<file path="src/rtl/rtc_pkg.sv">
// Shared definitions for the menu FSM <-> RTC bus controller pair: FSM states,
// bus phase lengths, init sequence values and RTC register map.
package rtc_pkg;

    typedef enum logic [3:0] {
        ST_INIT = 4'd0,
        ST_IDLE = 4'd1,
        ST_ASU  = 4'd2,
        ST_APW  = 4'd3,
        ST_AH   = 4'd4,
        ST_DSU  = 4'd5,
        ST_DPW  = 4'd6,
        ST_DH   = 4'd7,
        ST_DONE = 4'd8
    } rtc_state_e;

    localparam int T_SU_DEF  = 2;
    localparam int T_PW_DEF  = 4;
    localparam int T_H_DEF   = 2;
    localparam int T_REC_DEF = 1;

    localparam logic [7:0] INIT_ADR = 8'h02;
    localparam logic [7:0] INIT_D0  = 8'h10;
    localparam logic [7:0] INIT_D1  = 8'h00;

    // RTC register map shared with the menu FSM
    localparam logic [7:0] RTC_SEG      = 8'h21;
    localparam logic [7:0] RTC_MIN      = 8'h22;
    localparam logic [7:0] RTC_HORA     = 8'h23;
    localparam logic [7:0] RTC_DIA      = 8'h24;
    localparam logic [7:0] RTC_MES      = 8'h25;
    localparam logic [7:0] RTC_ANIO     = 8'h26;
    localparam logic [7:0] RTC_DSEM     = 8'h27;
    localparam logic [7:0] RTC_TMR_SEG  = 8'h41;
    localparam logic [7:0] RTC_TMR_MIN  = 8'h42;
    localparam logic [7:0] RTC_TMR_HORA = 8'h43;
    localparam logic [7:0] RTC_TMR_CTRL = 8'h44;
    localparam logic [7:0] RTC_CMD_F0   = 8'hF0;
    localparam logic [7:0] RTC_CMD_F1   = 8'hF1;

    function automatic logic [4:0] phase_load(input int t);
        return 5'(t - 1);
    endfunction

endpackage

</file>
<file path="src/rtl/rtc_bus_ctrl_chk.sv">
// Protocol checker for the RTC bus controller outputs; simulation only,
// contributes no logic.
module rtc_bus_ctrl_chk (
    input logic CLK,
    input logic RST,
    input logic FRW,
    input logic Busy,
    input logic CS_n,
    input logic RD_n,
    input logic WR_n,
    input logic AD_oe
);

    a_no_strobe_overlap: assert property (@(posedge CLK) disable iff (RST) !(!RD_n && !WR_n));
    a_frw_one_cycle:     assert property (@(posedge CLK) disable iff (RST) FRW |=> !FRW);
    a_idle_cs_high:      assert property (@(posedge CLK) disable iff (RST) !Busy |-> CS_n);
    a_no_drive_on_read:  assert property (@(posedge CLK) disable iff (RST) !(AD_oe && !RD_n));

endmodule

</file>
<file path="src/rtl/rtc_bus_ctrl.sv">
// Responder side of the menu <-> RTC handshake: runs one multiplexed
// address/data bus cycle per accepted request, after a two-write init sequence.
module rtc_bus_ctrl
    import rtc_pkg::*;
#(
    parameter int T_SU  = T_SU_DEF,
    parameter int T_PW  = T_PW_DEF,
    parameter int T_H   = T_H_DEF,
    parameter int T_REC = T_REC_DEF
) (
    input  logic       CLK,
    input  logic       RST,
    input  logic       Acceso,
    input  logic       Mod,
    input  logic [7:0] Dir,
    input  logic [7:0] Dato_W,
    output logic [7:0] Dato_R,
    output logic       FRW,
    output logic       Busy,
    output logic       CS_n,
    output logic       RD_n,
    output logic       WR_n,
    output logic       A_D,
    output logic [7:0] AD_out,
    output logic       AD_oe,
    input  logic [7:0] AD_in
);

    rtc_state_e state_r, state_s;
    logic [4:0] timer_r, timer_s, tdec_s;
    logic       tzero_s;
    logic [7:0] adr_r, adr_s, data_r, data_s, rdata_r, rdata_s;
    logic       wr_r, wr_s, init_idx_r, idx_s, init_fin_r, fin_s;
    logic       cs_n_r, cs_n_s, rd_n_r, rd_n_s, wr_n_r, wr_n_s;
    logic       a_d_r, a_d_s, ad_oe_r, ad_oe_s, frw_r, frw_s, busy_r, busy_s;
    logic [7:0] ad_out_r, ad_out_s;

    // Next-state, phase timer, transaction latching and read capture
    always_comb begin
        state_s = state_r;
        timer_s = timer_r;
        adr_s   = adr_r;
        data_s  = data_r;
        wr_s    = wr_r;
        idx_s   = init_idx_r;
        fin_s   = init_fin_r;
        rdata_s = rdata_r;
        tzero_s = (timer_r == 5'd0);
        tdec_s  = timer_r - 5'd1;
        case (state_r)
            ST_INIT: begin
                adr_s   = INIT_ADR;
                wr_s    = 1'b1;
                data_s  = init_idx_r ? INIT_D1 : INIT_D0;
                state_s = ST_ASU;
                timer_s = phase_load(T_SU);
            end
            ST_IDLE: begin
                if (!tzero_s) begin
                    timer_s = tdec_s;
                end else if (Acceso) begin
                    adr_s   = Dir;
                    wr_s    = Mod;
                    data_s  = Dato_W;
                    state_s = ST_ASU;
                    timer_s = phase_load(T_SU);
                end else begin
                    timer_s = 5'd0;
                end
            end
            ST_ASU: begin
                if (tzero_s) begin
                    state_s = ST_APW;
                    timer_s = phase_load(T_PW);
                end else begin
                    timer_s = tdec_s;
                end
            end
            ST_APW: begin
                if (tzero_s) begin
                    state_s = ST_AH;
                    timer_s = phase_load(T_H);
                end else begin
                    timer_s = tdec_s;
                end
            end
            ST_AH: begin
                if (tzero_s) begin
                    state_s = ST_DSU;
                    timer_s = phase_load(T_SU);
                end else begin
                    timer_s = tdec_s;
                end
            end
            ST_DSU: begin
                if (tzero_s) begin
                    state_s = ST_DPW;
                    timer_s = phase_load(T_PW);
                end else begin
                    timer_s = tdec_s;
                end
            end
            ST_DPW: begin
                if (tzero_s) begin
                    // Sample at the very end of the strobe, where the RTC output is settled
                    if (!wr_r) begin
                        rdata_s = AD_in;
                    end else begin
                        rdata_s = rdata_r;
                    end
                    state_s = ST_DH;
                    timer_s = phase_load(T_H);
                end else begin
                    timer_s = tdec_s;
                end
            end
            ST_DH: begin
                if (tzero_s) begin
                    state_s = ST_DONE;
                    timer_s = 5'd0;
                end else begin
                    timer_s = tdec_s;
                end
            end
            ST_DONE: begin
                state_s = ST_IDLE;
                timer_s = phase_load(T_REC);
                if (!init_fin_r && !init_idx_r) begin
                    idx_s   = 1'b1;
                    state_s = ST_INIT;
                    timer_s = 5'd0;
                end else begin
                    fin_s = 1'b1;
                end
            end
            default: begin
                state_s = ST_INIT;
                timer_s = 5'd0;
            end
        endcase
    end

    // Bus pin decode from the upcoming state so the pins register in step with it
    always_comb begin
        cs_n_s   = 1'b1;
        rd_n_s   = 1'b1;
        wr_n_s   = 1'b1;
        a_d_s    = 1'b0;
        ad_oe_s  = 1'b0;
        ad_out_s = 8'h00;
        frw_s    = 1'b0;
        busy_s   = 1'b1;
        case (state_s)
            ST_IDLE: busy_s = (timer_s != 5'd0);
            ST_ASU, ST_AH: begin
                cs_n_s   = 1'b0;
                ad_oe_s  = 1'b1;
                ad_out_s = adr_s;
            end
            ST_APW: begin
                cs_n_s   = 1'b0;
                wr_n_s   = 1'b0;
                ad_oe_s  = 1'b1;
                ad_out_s = adr_s;
            end
            ST_DSU, ST_DH: begin
                cs_n_s   = 1'b0;
                a_d_s    = 1'b1;
                ad_oe_s  = wr_s;
                ad_out_s = wr_s ? data_s : 8'h00;
            end
            ST_DPW: begin
                cs_n_s   = 1'b0;
                a_d_s    = 1'b1;
                wr_n_s   = ~wr_s;
                rd_n_s   = wr_s;
                ad_oe_s  = wr_s;
                ad_out_s = wr_s ? data_s : 8'h00;
            end
            ST_DONE: frw_s = 1'b1;
            default: busy_s = 1'b1;
        endcase
    end

    // State, timer, transaction and registered-output storage
    always_ff @(posedge CLK) begin
        if (RST) begin
            state_r    <= ST_INIT;
            timer_r    <= 5'd0;
            adr_r      <= 8'h00;
            data_r     <= 8'h00;
            wr_r       <= 1'b0;
            init_idx_r <= 1'b0;
            init_fin_r <= 1'b0;
            rdata_r    <= 8'h00;
            cs_n_r     <= 1'b1;
            rd_n_r     <= 1'b1;
            wr_n_r     <= 1'b1;
            a_d_r      <= 1'b0;
            ad_oe_r    <= 1'b0;
            ad_out_r   <= 8'h00;
            frw_r      <= 1'b0;
            busy_r     <= 1'b1;
        end else begin
            state_r    <= state_s;
            timer_r    <= timer_s;
            adr_r      <= adr_s;
            data_r     <= data_s;
            wr_r       <= wr_s;
            init_idx_r <= idx_s;
            init_fin_r <= fin_s;
            rdata_r    <= rdata_s;
            cs_n_r     <= cs_n_s;
            rd_n_r     <= rd_n_s;
            wr_n_r     <= wr_n_s;
            a_d_r      <= a_d_s;
            ad_oe_r    <= ad_oe_s;
            ad_out_r   <= ad_out_s;
            frw_r      <= frw_s;
            busy_r     <= busy_s;
        end
    end

    assign Dato_R = rdata_r;
    assign FRW    = frw_r;
    assign Busy   = busy_r;
    assign CS_n   = cs_n_r;
    assign RD_n   = rd_n_r;
    assign WR_n   = wr_n_r;
    assign A_D    = a_d_r;
    assign AD_out = ad_out_r;
    assign AD_oe  = ad_oe_r;

    rtc_bus_ctrl_chk u_chk (
        .CLK   (CLK),
        .RST   (RST),
        .FRW   (FRW),
        .Busy  (Busy),
        .CS_n  (CS_n),
        .RD_n  (RD_n),
        .WR_n  (WR_n),
        .AD_oe (AD_oe)
    );

endmodule

</file>
<file path="config.mk">
export PLATFORM = asap7
export DESIGN_NAME = rtc_bus_ctrl
export DESIGN_NICKNAME = d
export VERILOG_FILES = /design/src/rtl/rtc_pkg.sv /design/src/rtl/rtc_bus_ctrl_chk.sv /design/src/rtl/rtc_bus_ctrl.sv
export SDC_FILE = /design/constraint.sdc
export NUM_CORES = 1
export LEC_CHECK = 0
export BUFFER_PORTS_ARGS = -buffer_cell BUFx2_ASAP7_75t_R
export CAP_MARGIN = 20
export CORE_ASPECT_RATIO = 1.5
export CORE_UTILIZATION = 45
export CORNER = TC
export CTS_BUF_LIST = BUFx4_ASAP7_75t_R BUFx8_ASAP7_75t_R
export DETAILED_ROUTE_END_ITERATION = 12
export PLACE_DENSITY = 0.75
export SLEW_MARGIN = 10
export SYNTH_ARGS = -nofsm -noshare
export SYNTH_HDL_FRONTEND = slang
export SYNTH_SLANG_ARGS = --single-unit
</file>
<file path="constraint.sdc">
# times in ps, capacitances in fF
create_clock -name CLK -period 290 [get_ports CLK]
set_input_delay 58 -clock CLK [delete_from_list [all_inputs] [get_ports CLK]]
set_output_delay 58 -clock CLK [all_outputs]
set_load 5 [all_outputs]
</file>
Word-level counts from Yosys, hierarchy flattened

Cells that the tools add are included.

Register bits: 51
Input port bits: 28
Word-level logic and storage cells: 87

Add/sub/neg operators: 1
Equality and inequality tests: 16
Muxes and demuxes: 33
Bitwise operators: 5
Reductions and logical operators: 16

Operator list:

| operator              | count |
|---|---|
| $pmux W8 S2           | 3 |
| $mux W8               | 5 |
| $pmux W4 S9           | 1 |
| $eq A4 B3 Y1 const B  | 8 |
| $mux W4               | 8 |
| $mux W5               | 5 |
| $pmux W5 S5           | 1 |
| $eq A4 B2 Y1 const B  | 4 |
| $reduce_or A3 Y1      | 3 |
| $eq A4 B1 Y1 const B  | 2 |
| $eq A4 B4 Y1 const B  | 2 |
| $mux W1               | 7 |
| $pmux W1 S2           | 3 |
| $reduce_or A2 Y1      | 3 |
| $reduce_or A6 Y1      | 1 |
| $logic_not A5 Y1      | 1 |
| $not A1 Y1            | 5 |
| $reduce_bool A5 Y1    | 1 |
| $sub A5 B1 Y5 const B | 1 |
| $logic_not A4 Y1      | 1 |
| $reduce_and A2 Y1     | 2 |
| $reduce_and A3 Y1     | 1 |
| $logic_not A1 Y1      | 2 |
| $logic_and A1 B1 Y1   | 1 |

Depth between registers and ports, before layout

Gate-level depths: netlist (run 1).

Depth after elaboration: 7
Depth in mapped cells: 8

Worst setup path before layout (run 1)

Ideal clock, no wire load.

Path kind: register to register
Start point: reg timer_r[0]
End point: reg ad_out_r[6] (netlist: AD_out[6])
Arrival time: 279.3 ps
Data required time: 269.6 ps
Slack: -9.7 ps
Cell stages (with the launch flop): 8
Buffers on the path: 1
Period minus slack after synthesis: 299.7 ps
Cell sequence: DFFHQNx1 > AND5x2 > OA211x2 > OA31x2 > OA21x2 > BUFx6f > AND2x2 > AO32x1

Cells in the longest elaborated chain, start to end: 6

Ends and longest elaborated chain:

| element                                      | RTL line            | text |
|---|---|---|
| start: declaration                           | rtc_bus_ctrl.sv:30  | `logic [4:0] timer_r, timer_s, tdec_s;` |
| start signal: assignment                     | rtc_bus_ctrl.sv:206 | `timer_r <= timer_s;` |
| $logic_not A5 Y1 (*)                         | rtc_bus_ctrl.sv:48  | `tzero_s = (timer_r == 5'd0);` |
| $mux W4 (tied with other cells)              | rtc_bus_ctrl.sv:118 | `if (tzero_s) begin` |
| $pmux W4 S9                                  | rtc_bus_ctrl.sv:50  | `case (state_r)` |
| $eq A4 B3 Y1 or $eq A4 B2 Y1 (tied branches) | rtc_bus_ctrl.sv:153 | `case (state_s)` |
| $reduce_or A3 Y1 (no line)                   | n/a                 |  |
| $pmux W8 S2 (*)                              | rtc_bus_ctrl.sv:153 |  |
| end signal: assignment                       | rtc_bus_ctrl.sv:218 | `ad_out_r <= ad_out_s;` |
| end: declaration                             | rtc_bus_ctrl.sv:36  | `logic [7:0] ad_out_r, ad_out_s;` |

Mark *: on every way between the ends. The rest lies on a longest branch, timed or not.
A chain may end at the register's enable or synchronous reset.

Final worst setup path (run 1)

Start point: reg timer_r[1]
End point: reg ad_out_r[7] (netlist: AD_out[7])

The elaborated chain is that of the path after synthesis.

==> results.toml, run 1 <==
[routing]
drt-pass1-iter-count = 2
vias_per_cell = 5.92
post-route-drc-count = 0
wl_m2_um = 205
ant_nets = 0
wl_per_cell_um = 1.51
dr.first_iter.drc_count = 6
m3WireLength_um = 317
vias = 2440
wl_m4_um = 59
wl_um = 624

[yosys]
synth_cell_type_count = 38
syn_inst = 259
ys.flop_type = "DFFHQNx1"
synth_top_cell_area_share_pct = 43.0
syn-cell-area_um2 = 33.9
synth-seq-cells = 50
yosys.area.top_type = "DFFHQNx1"
synthTopCellsByCount = "DFFHQNx1 (50), INVx1 (50), AND2x2 (30), AO21x1 (13), AO22x1 (13)"
async_flop_share_pct = 0
avgSynthCellArea_um2 = 0.131
synth_nets = 287
post_synth_main_area_contributors = "DFFHQNx1 (43%), AND2x2 (7.7%), INVx1 (6.5%)"
yosysSeqAreaShare_pct = 43.0
synth_warnings = 1

[place]
globalplace.congestion = 0.520
hpwl_um = 459
portBuffers = 50
placed_cell_area_um2 = 40.5

[power]
internal_power_mw = 0.476
power.share.clock_pct = 14.7
p_sw_mw = 0.266
p_per_area_nw_per_um2 = 17600
vdd_ir_drop_max_uv = 4200
p_leak_nw = 39.6
seq_power_share_pct = 35.7
power_mw = 0.742
comb_power_share_pct = 49.5
swShare_pct = 35.9

[cells_and_area]
antenna_cells = 0
design_area_um2 = 42.2
multi_input_area_um2 = 15.8
fillers = 381
layout.nets = 361
drive_gt1_share_pct = 44.3
final-seq-area_um2 = 14.6
area_growth_pct = 24.6

[clocking]
clkLatencyLatePin_ps = 59
cts-root-buf = "BUFx4"
cts_buffer_depth = 2
cts_tree = "done"
cts.htree.levels = 2
path_clk_slew_ps = 27
cts_buffers = 5
cts_sinks = 50

[die]
die_area_um2 = 115
pin_count = 51
die_x_um = 9.09
die_y_um = 12.6
core_um2 = 73.9
num_rows = 39
initial_utilization_pct = 45.8

[worst_setup_path]
ff2ff_setup_slack_ps = 2
end_kind = "register"
r2r-end = "AD_out[7]"
reg2reg_depth = 7
r2r-start = "timer_r[1]"
start_kind = "register"
critical_path_arrival_ps = 343
required_ps = 345
cp_max_fo = 9
crit_type = "reg2reg"

[sta]
period_needed_ps = 288
period_share_pct = 99.4
hold_viol = 0
report.final.setup_viol = 0
rsz0062_at_grt = "yes"
fin_skew_ps = 3.73
clock.fmax_mhz = 3470
worst_pin_slew_ps = 73.4
maxSlewHeadroom_pct = 77.1
slew_violations = 0

[global_routing]
grt_pass1_vias = 2381
grt_remaining_overflow = 0
grt_max_degree = 32
grtUsageTotal_pct = 6.96
grt_pass1_wl_um = 1020

[hold_path]
worstHoldPathCells = 2
min_from = "RST"
holdCritPathClass = "in2reg"
hold_end = "data_r[7]"

[outcome]
status = "finished, final reports clean"

[flow_run]
drv_cap = 0
critical path, cell delays in order (launching register included):
cell      delay [ps]
DFFHQNx1          65
AND5x2            44
OA211x2           42
OA31x2            30
BUFx6f            22
OR2x2             25
AND2x4            24
AO32x1            32
cells by family after synthesis:
| group | share of synthesized area, % |
|---|---|
| DFF | 43.0 |
| buffers and inverters | 11.6 |
| AOI/OAI and AO/OA | 22.9 |
| xor gates and xnor gates | 0.947 |
| and+or+nand+nor | 21.5 |
layout make-up:
| class | instances | area share (%) |
|---|---|---|
| Inverter | 51 | 5.35 |
| Tap cell | 78 | 5.39 |
| Sequential cell | 50 | 34.6 |
| Multi-Input combinational cell | 146 | 37.4 |
| Timing Repair Buffer | 79 | 15.3 |
| Clock buffer | 6 | 1.62 |
| Clock inverter | 2 | 0.345 |
registers in the layout, indices dropped and copies added, names as in the netlist:
name        cells
AD_out          8
Dato_R          8
adr_r           8
data_r          8
timer_r         5
state_r         4
AD_oe           1
A_D             1
Busy            1
CS_n            1
RD_n            1
WR_n            1
init_fin_r      1
init_idx_r      1
wr_r            1
worst max path at each step:
stage	start	endpoint	cells past startpoint
finish	timer_r[1]	AD_out[7]	7
global route	timer_r[0]	AD_out[1]	7
CTS	state_r[1]	AD_out[1]	7
detailed placement	timer_r[1]	AD_out[1]	7
global placement	timer_r[1]	AD_out[1]	7
floorplan	timer_r[1]	AD_out[6]	7
metal layers:
layer / vias up / GRT usage [%] / share of wire, %
M1: 1015 / - / -
M2: 1258 / 13.3 / 33
M3: 126 / 14.2 / 51
M4: 41 / 2.98 / 9.5
M5: 0 / 3.58 / 6.6
M6: 0 / 0 / 0
M7: - / 0 / 0
metrics by stage:
step / hold WS (ps) / TNS (ps) / worst slack (ps) / util [%] / instances
6_report: 21.1 / 0 / 1.85 / 57.1 / 412
5_1_grt: 18.6 / -10.2 / -2.93 / 57.1 / 412
4_1_cts: 20.0 / 0 / 0.482 / 56.4 / 408
3_5_place_dp: 67.2 / -18.8 / -4.76 / 54.8 / 397
3_3_place_gp: 67.1 / -2.47 / -1.05 / 54.8 / 397
2_1_floorplan: 65.6 / -10.6 / -6.56 / - / 259
power groups by stage:
stage                     Clock (mW)  Sequential (mW)  Combinational (mW)
after floorplan                    0            0.273               0.261
after global placement             0            0.273               0.335
after detailed placement           0            0.273               0.337
after CTS                      0.110            0.265               0.348
after global routing           0.117            0.267               0.385
final                          0.109            0.265               0.368
what timing repair did:
action                     CTS  global route
pin swaps                    1             3
setup buffers                0             4
hold buffers                 0             0
resized for setup            1             6
setup endpoints to repair    5             9
cloned                       3             0
cells in the final DEF, fill, tap and decap left out, drive strengths merged, types with 2 or more instances in the layout:
| master | n |
|---|---|
| AND4 | 6 |
| AOI21 | 3 |
| OR2 | 3 |
| AO32 | 9 |
| BUF | 85 |
| OR3 | 5 |
| AND3 | 4 |
| AOI22 | 2 |
| AO21 | 13 |
| AO22 | 14 |
| DFFHQN | 50 |
| OAI21 | 3 |
| AND5 | 3 |
| NOR2 | 10 |
| NAND2 | 12 |
| OA31 | 2 |
| OA21 | 7 |
| INV | 53 |
| OA211 | 9 |
| OR4 | 3 |
| AND2 | 31 |
Power figures use the tool's default switching activity.
==> inputs of run 2 (changes only) <==
BUFFER_PORTS_ARGS = -buffer_cell BUFx4_ASAP7_75t_R   (was -buffer_cell BUFx2_ASAP7_75t_R)
==> results.toml, run 2 (synthesis gave the netlist of run 1 again) <==
[outcome]
status = "finished, final reports clean"

[worst_setup_path]
start_kind = "register"
cp_max_fo = 6
ff2ff_setup_slack_ps = 4
end_kind = "register"
required_ps = 336
critical_path_arrival_ps = 332
crit_type = "reg2reg"

[cells_and_area]
multi_input_area_um2 = 16.0
fillers = 387
final_common_cell = "BUFx4"
layout.nets = 369
final_cells = 419
antenna_cells = 0
fin_util_pct = 60.3
final-seq-area_um2 = 14.6
final_cell_mix = "BUFx4 (57), INVx1 (50), DFFHQNx1 (49)"
drive_gt1_share_pct = 46.0
area_growth_pct = 31.6

[sta]
slew_violations = 0
hold_viol = 0
fin_ws_ps = 3.52
maxSlewHeadroom_pct = 77.6
period_share_pct = 98.8
fin_skew_ps = 3.73
fin_setup_tns_ps = 0
rsz0062_at_grt = "yes"
worst_pin_slew_ps = 71.6
clock.fmax_mhz = 3490
report.final.setup_viol = 0
period_needed_ps = 286

[routing]
wl_m2_um = 218
wl_m4_um = 51
vias_per_cell = 5.89
m3WireLength_um = 344
ant_nets = 0
wl_um = 646
dr.first_iter.drc_count = 23
wl_per_cell_um = 1.54
post-route-drc-count = 0
drt-pass1-iter-count = 4
vias = 2467

[power]
p_per_area_nw_per_um2 = 17200
vdd_ir_drop_max_uv = 3780
p_leak_nw = 44.6

[clocking]
cts_buffers = 5
cts_tree = "done"
cts-root-buf = "BUFx4"
cts.htree.levels = 2
cts_buffer_depth = 2
path_clk_slew_ps = 26
cts_sinks = 50
clkLatencyLatePin_ps = 58

[die]
die_y_um = 12.6
core_um2 = 73.9
die_x_um = 9.09
initial_utilization_pct = 45.8
die_area_um2 = 115
num_rows = 39
pin_count = 51

[global_routing]
grt_remaining_overflow = 0
grt_max_degree = 32
grt_pass1_wl_um = 1040
grt_pass1_vias = 2425
grtUsageTotal_pct = 7.08

[place]
dp_worst_setup_slack_ps = 1.74
globalplace.congestion = 0.524
numPlacedInstances = 402
hpwl_um = 476
portBuffers = 50

[flow_run]
drv_cap = 0

[hold_path]
holdCritPathClass = "in2reg"
==> run 2: changes by cell type in the layout (fill, tap and decap cells not counted) <==
cell     before  now
BUFx4         5   57
BUFx2        50    1
BUFx3        24   29
BUFx6f        5    7
AND2x4        2    3
AND3x2        1    0
AND3x4        0    1
AND5x1        2    1
BUFx8         1    0
INVx3         1    0
INVx4         1    0
NAND3x1       1    0
NAND3x2       0    1
==> run 2: final timing paths <==
path                            depth (start not counted)       start   endpoint
worst max-delay path                                    7  timer_r[0]  AD_out[0]
worst min-delay path                                    2         RST   adr_r[1]
worst max register to register                          7  timer_r[0]  AD_out[0]
worst min register to register                          2   data_r[7]  data_r[7]
==> run 2: routing by layer <==
layer	vias to the layer above	track usage, %	share of wire (%)
M7	-	0	0
M6	0	0	0
M5	0	2.85	5.0
M4	46	2.72	7.9
M3	112	15.1	53
M2	1283	13.7	34
M1	1026	-	-
==> run 2: stage by stage <==
| step | hold slack [ps] | area, µm² | power [mW] |
|---|---|---|---|
| floorplan | 65.6 | 33.9 | 0.534 |
| global placement | 67.2 | 42.5 | 0.638 |
| detailed placement | 67.1 | 42.5 | 0.641 |
| CTS | 22.1 | 43.3 | 0.738 |
| global route | 21.5 | 44.6 | 0.792 |
| finish | 22.8 | 44.6 | 0.766 |
==> run 2: cell type report <==
type                       instances  share of cell area [%]
clock buffer                       7                    1.60
inverter                          51                    5.03
multi-input combinational        146                    36.0
sequential                        50                    32.7
tap                               78                    5.10
timing repair buffer              87                    19.6
==> run 2: worst max-delay path, cell delays in order, from the launching register on <==
cell	delay [ps]
DFFHQNx1	60
AND5x2	52
BUFx6f	22
AND4x1	36
BUFx2	30
AO22x1	27
AND2x2	22
AO32x1	24
==> run 2: report_power, final <==
group | internal, mW | switching [mW] | total (mW) | leakage [nW]
logic | 0.204 | 0.195 | 0.399 | 32.6
clock network | 0.0436 | 0.0596 | 0.103 | 0.836
registers | 0.250 | 0.0143 | 0.264 | 11.1
==> run 2: what timing repair did <==
action / CTS / global route
setup buffers: 0 / 6
setup endpoints to repair: 0 / 9
hold buffers: 0 / 0
gates resized for setup: 0 / 8
==> inputs of run 3 (changes only) <==
CORE_ASPECT_RATIO = 1.1   (was 1.5)
==> results.toml, run 3 (synthesis gave the netlist of run 1 again) <==
[outcome]
status = "finished, final reports clean"

[worst_setup_path]
cp_max_fo = 7
start_kind = "register"
r2r-end = "AD_out[1]"
required_ps = 345
critical_path_arrival_ps = 342
r2r-start = "timer_r[2]"
crit_type = "reg2reg"
cp-endpoint = "AD_out[1]"
reg2reg_depth = 8
startpoint = "timer_r[2]"
end_kind = "register"
ff2ff_setup_slack_ps = 3

[die]
pin_count = 51
die_x_um = 10.3
initial_utilization_pct = 46.3
die_area_um2 = 114
die_y_um = 11.1
core_um2 = 73.1
num_rows = 33

[routing]
ant_nets = 0
vias_per_cell = 5.99
post-route-drc-count = 0
drt-pass1-iter-count = 4
wl_m2_um = 255
dr.first_iter.drc_count = 56
wl_um = 619
wl_m4_um = 49
dr.max_layer_used = "M5"
wl_per_cell_um = 1.55
vias = 2396
m3WireLength_um = 294

[place]
globalplace.congestion = 0.534
hpwl_um = 453
portBuffers = 50

[sta]
fin_skew_ps = 3.67
rsz0062_at_grt = "yes"
period_share_pct = 99.0
clock.fmax_mhz = 3480
report.final.setup_viol = 0
fin_setup_tns_ps = 0
slew_violations = 0
period_needed_ps = 287
worst_pin_slew_ps = 71.7
maxSlewHeadroom_pct = 77.6
hold_viol = 0

[clocking]
cts-root-buf = "BUFx4"
cts_buffers = 5
hold_buffers = 0
cts.htree.levels = 2
cts_buffer_depth = 2
cts_sinks = 50
cts_tree = "done"
clkLatencyLatePin_ps = 58
path_clk_slew_ps = 30

[global_routing]
grt_pass1_wl_um = 1020
grt_remaining_overflow = 0
grtUsageTotal_pct = 6.67
grt_pass1_vias = 2359
grt_max_degree = 32

[cells_and_area]
layout.nets = 361
final_common_cell = "BUFx4"
area_growth_pct = 27.5
antenna_cells = 0
drive_gt1_share_pct = 44.6
final_cell_mix = "BUFx4 (55), INVx1 (50), DFFHQNx1 (49)"
fin_util_pct = 59.1

[flow_run]
drv_cap = 0

[power]
p_leak_nw = 43.3
p_per_area_nw_per_um2 = 16800
vdd_ir_drop_max_uv = 4420

[hold_path]
holdCritPathClass = "in2reg"
[run 3: repair_timing]
item	CTS	global route
setup endpoints to repair	0	9
resized for setup	0	4
setup buffers	0	3
[run 3: final cells by class]
| cell class | instances | area [µm²] |
|---|---|---|
| timing repair buffer | 80 | 8.02 |
| clock buffer | 5 | 0.510 |
| inverter | 51 | 2.25 |
| clock inverter | 3 | 0.248 |
| fill | 388 | 29.9 |
| sequential | 50 | 14.6 |
| multi-input combinational | 145 | 15.7 |
| tap | 66 | 1.92 |
[run 3: routing by layer]
layer | up-vias | GRT usage (%)
M7 | - | 0
M6 | 0 | 0
M5 | 0 | 2.14
M4 | 28 | 2.23
M3 | 126 | 13.0
M2 | 1231 | 15.2
M1 | 1011 | -
[run 3: metrics by stage]
stage / instances / setup slack (ps) / area, µm² / power (mW) / hold slack [ps]
4_1_cts: 395 / 2.23 / 42.6 / 0.718 / 20.5
2_1_floorplan: 259 / -6.56 / 33.9 / 0.534 / 65.6
5_1_grt: 400 / -5.17 / 43.2 / 0.754 / 18.9
6_report: 400 / 2.82 / 43.2 / 0.728 / 21.4
3_5_place_dp: 387 / 1.96 / 41.8 / 0.621 / 67.0
3_3_place_gp: 387 / 6.09 / 41.8 / 0.619 / 67.2
[run 3: where the power goes]
part	total (mW)	leakage [nW]	internal (mW)	switching, mW
registers	0.264	11.1	0.249	0.0145
logic	0.360	31.3	0.177	0.183
clock network	0.104	0.878	0.0363	0.0677
[run 3: worst min-delay path by stage]
stage                     startpoint         to  slack (ps)  cells past startpoint
final                            RST  data_r[7]          21                      2
after floorplan            data_r[7]  data_r[7]          66                      2
after detailed placement   data_r[7]  data_r[7]          67                      2
after global placement     data_r[7]  data_r[7]          67                      2
after CTS                        RST  data_r[7]          21                      2
after global routing             RST  data_r[7]          19                      2
[run 3: critical path, cell delays in order, from the launching register on]
cell and delay (ps):
DFFHQNx1 61, AND5x2 53, BUFx3 25, NOR2x1 10, OA31x2 30, BUFx6f 22, AOI21x1 21, AOI21x1 23
AO32x1 36
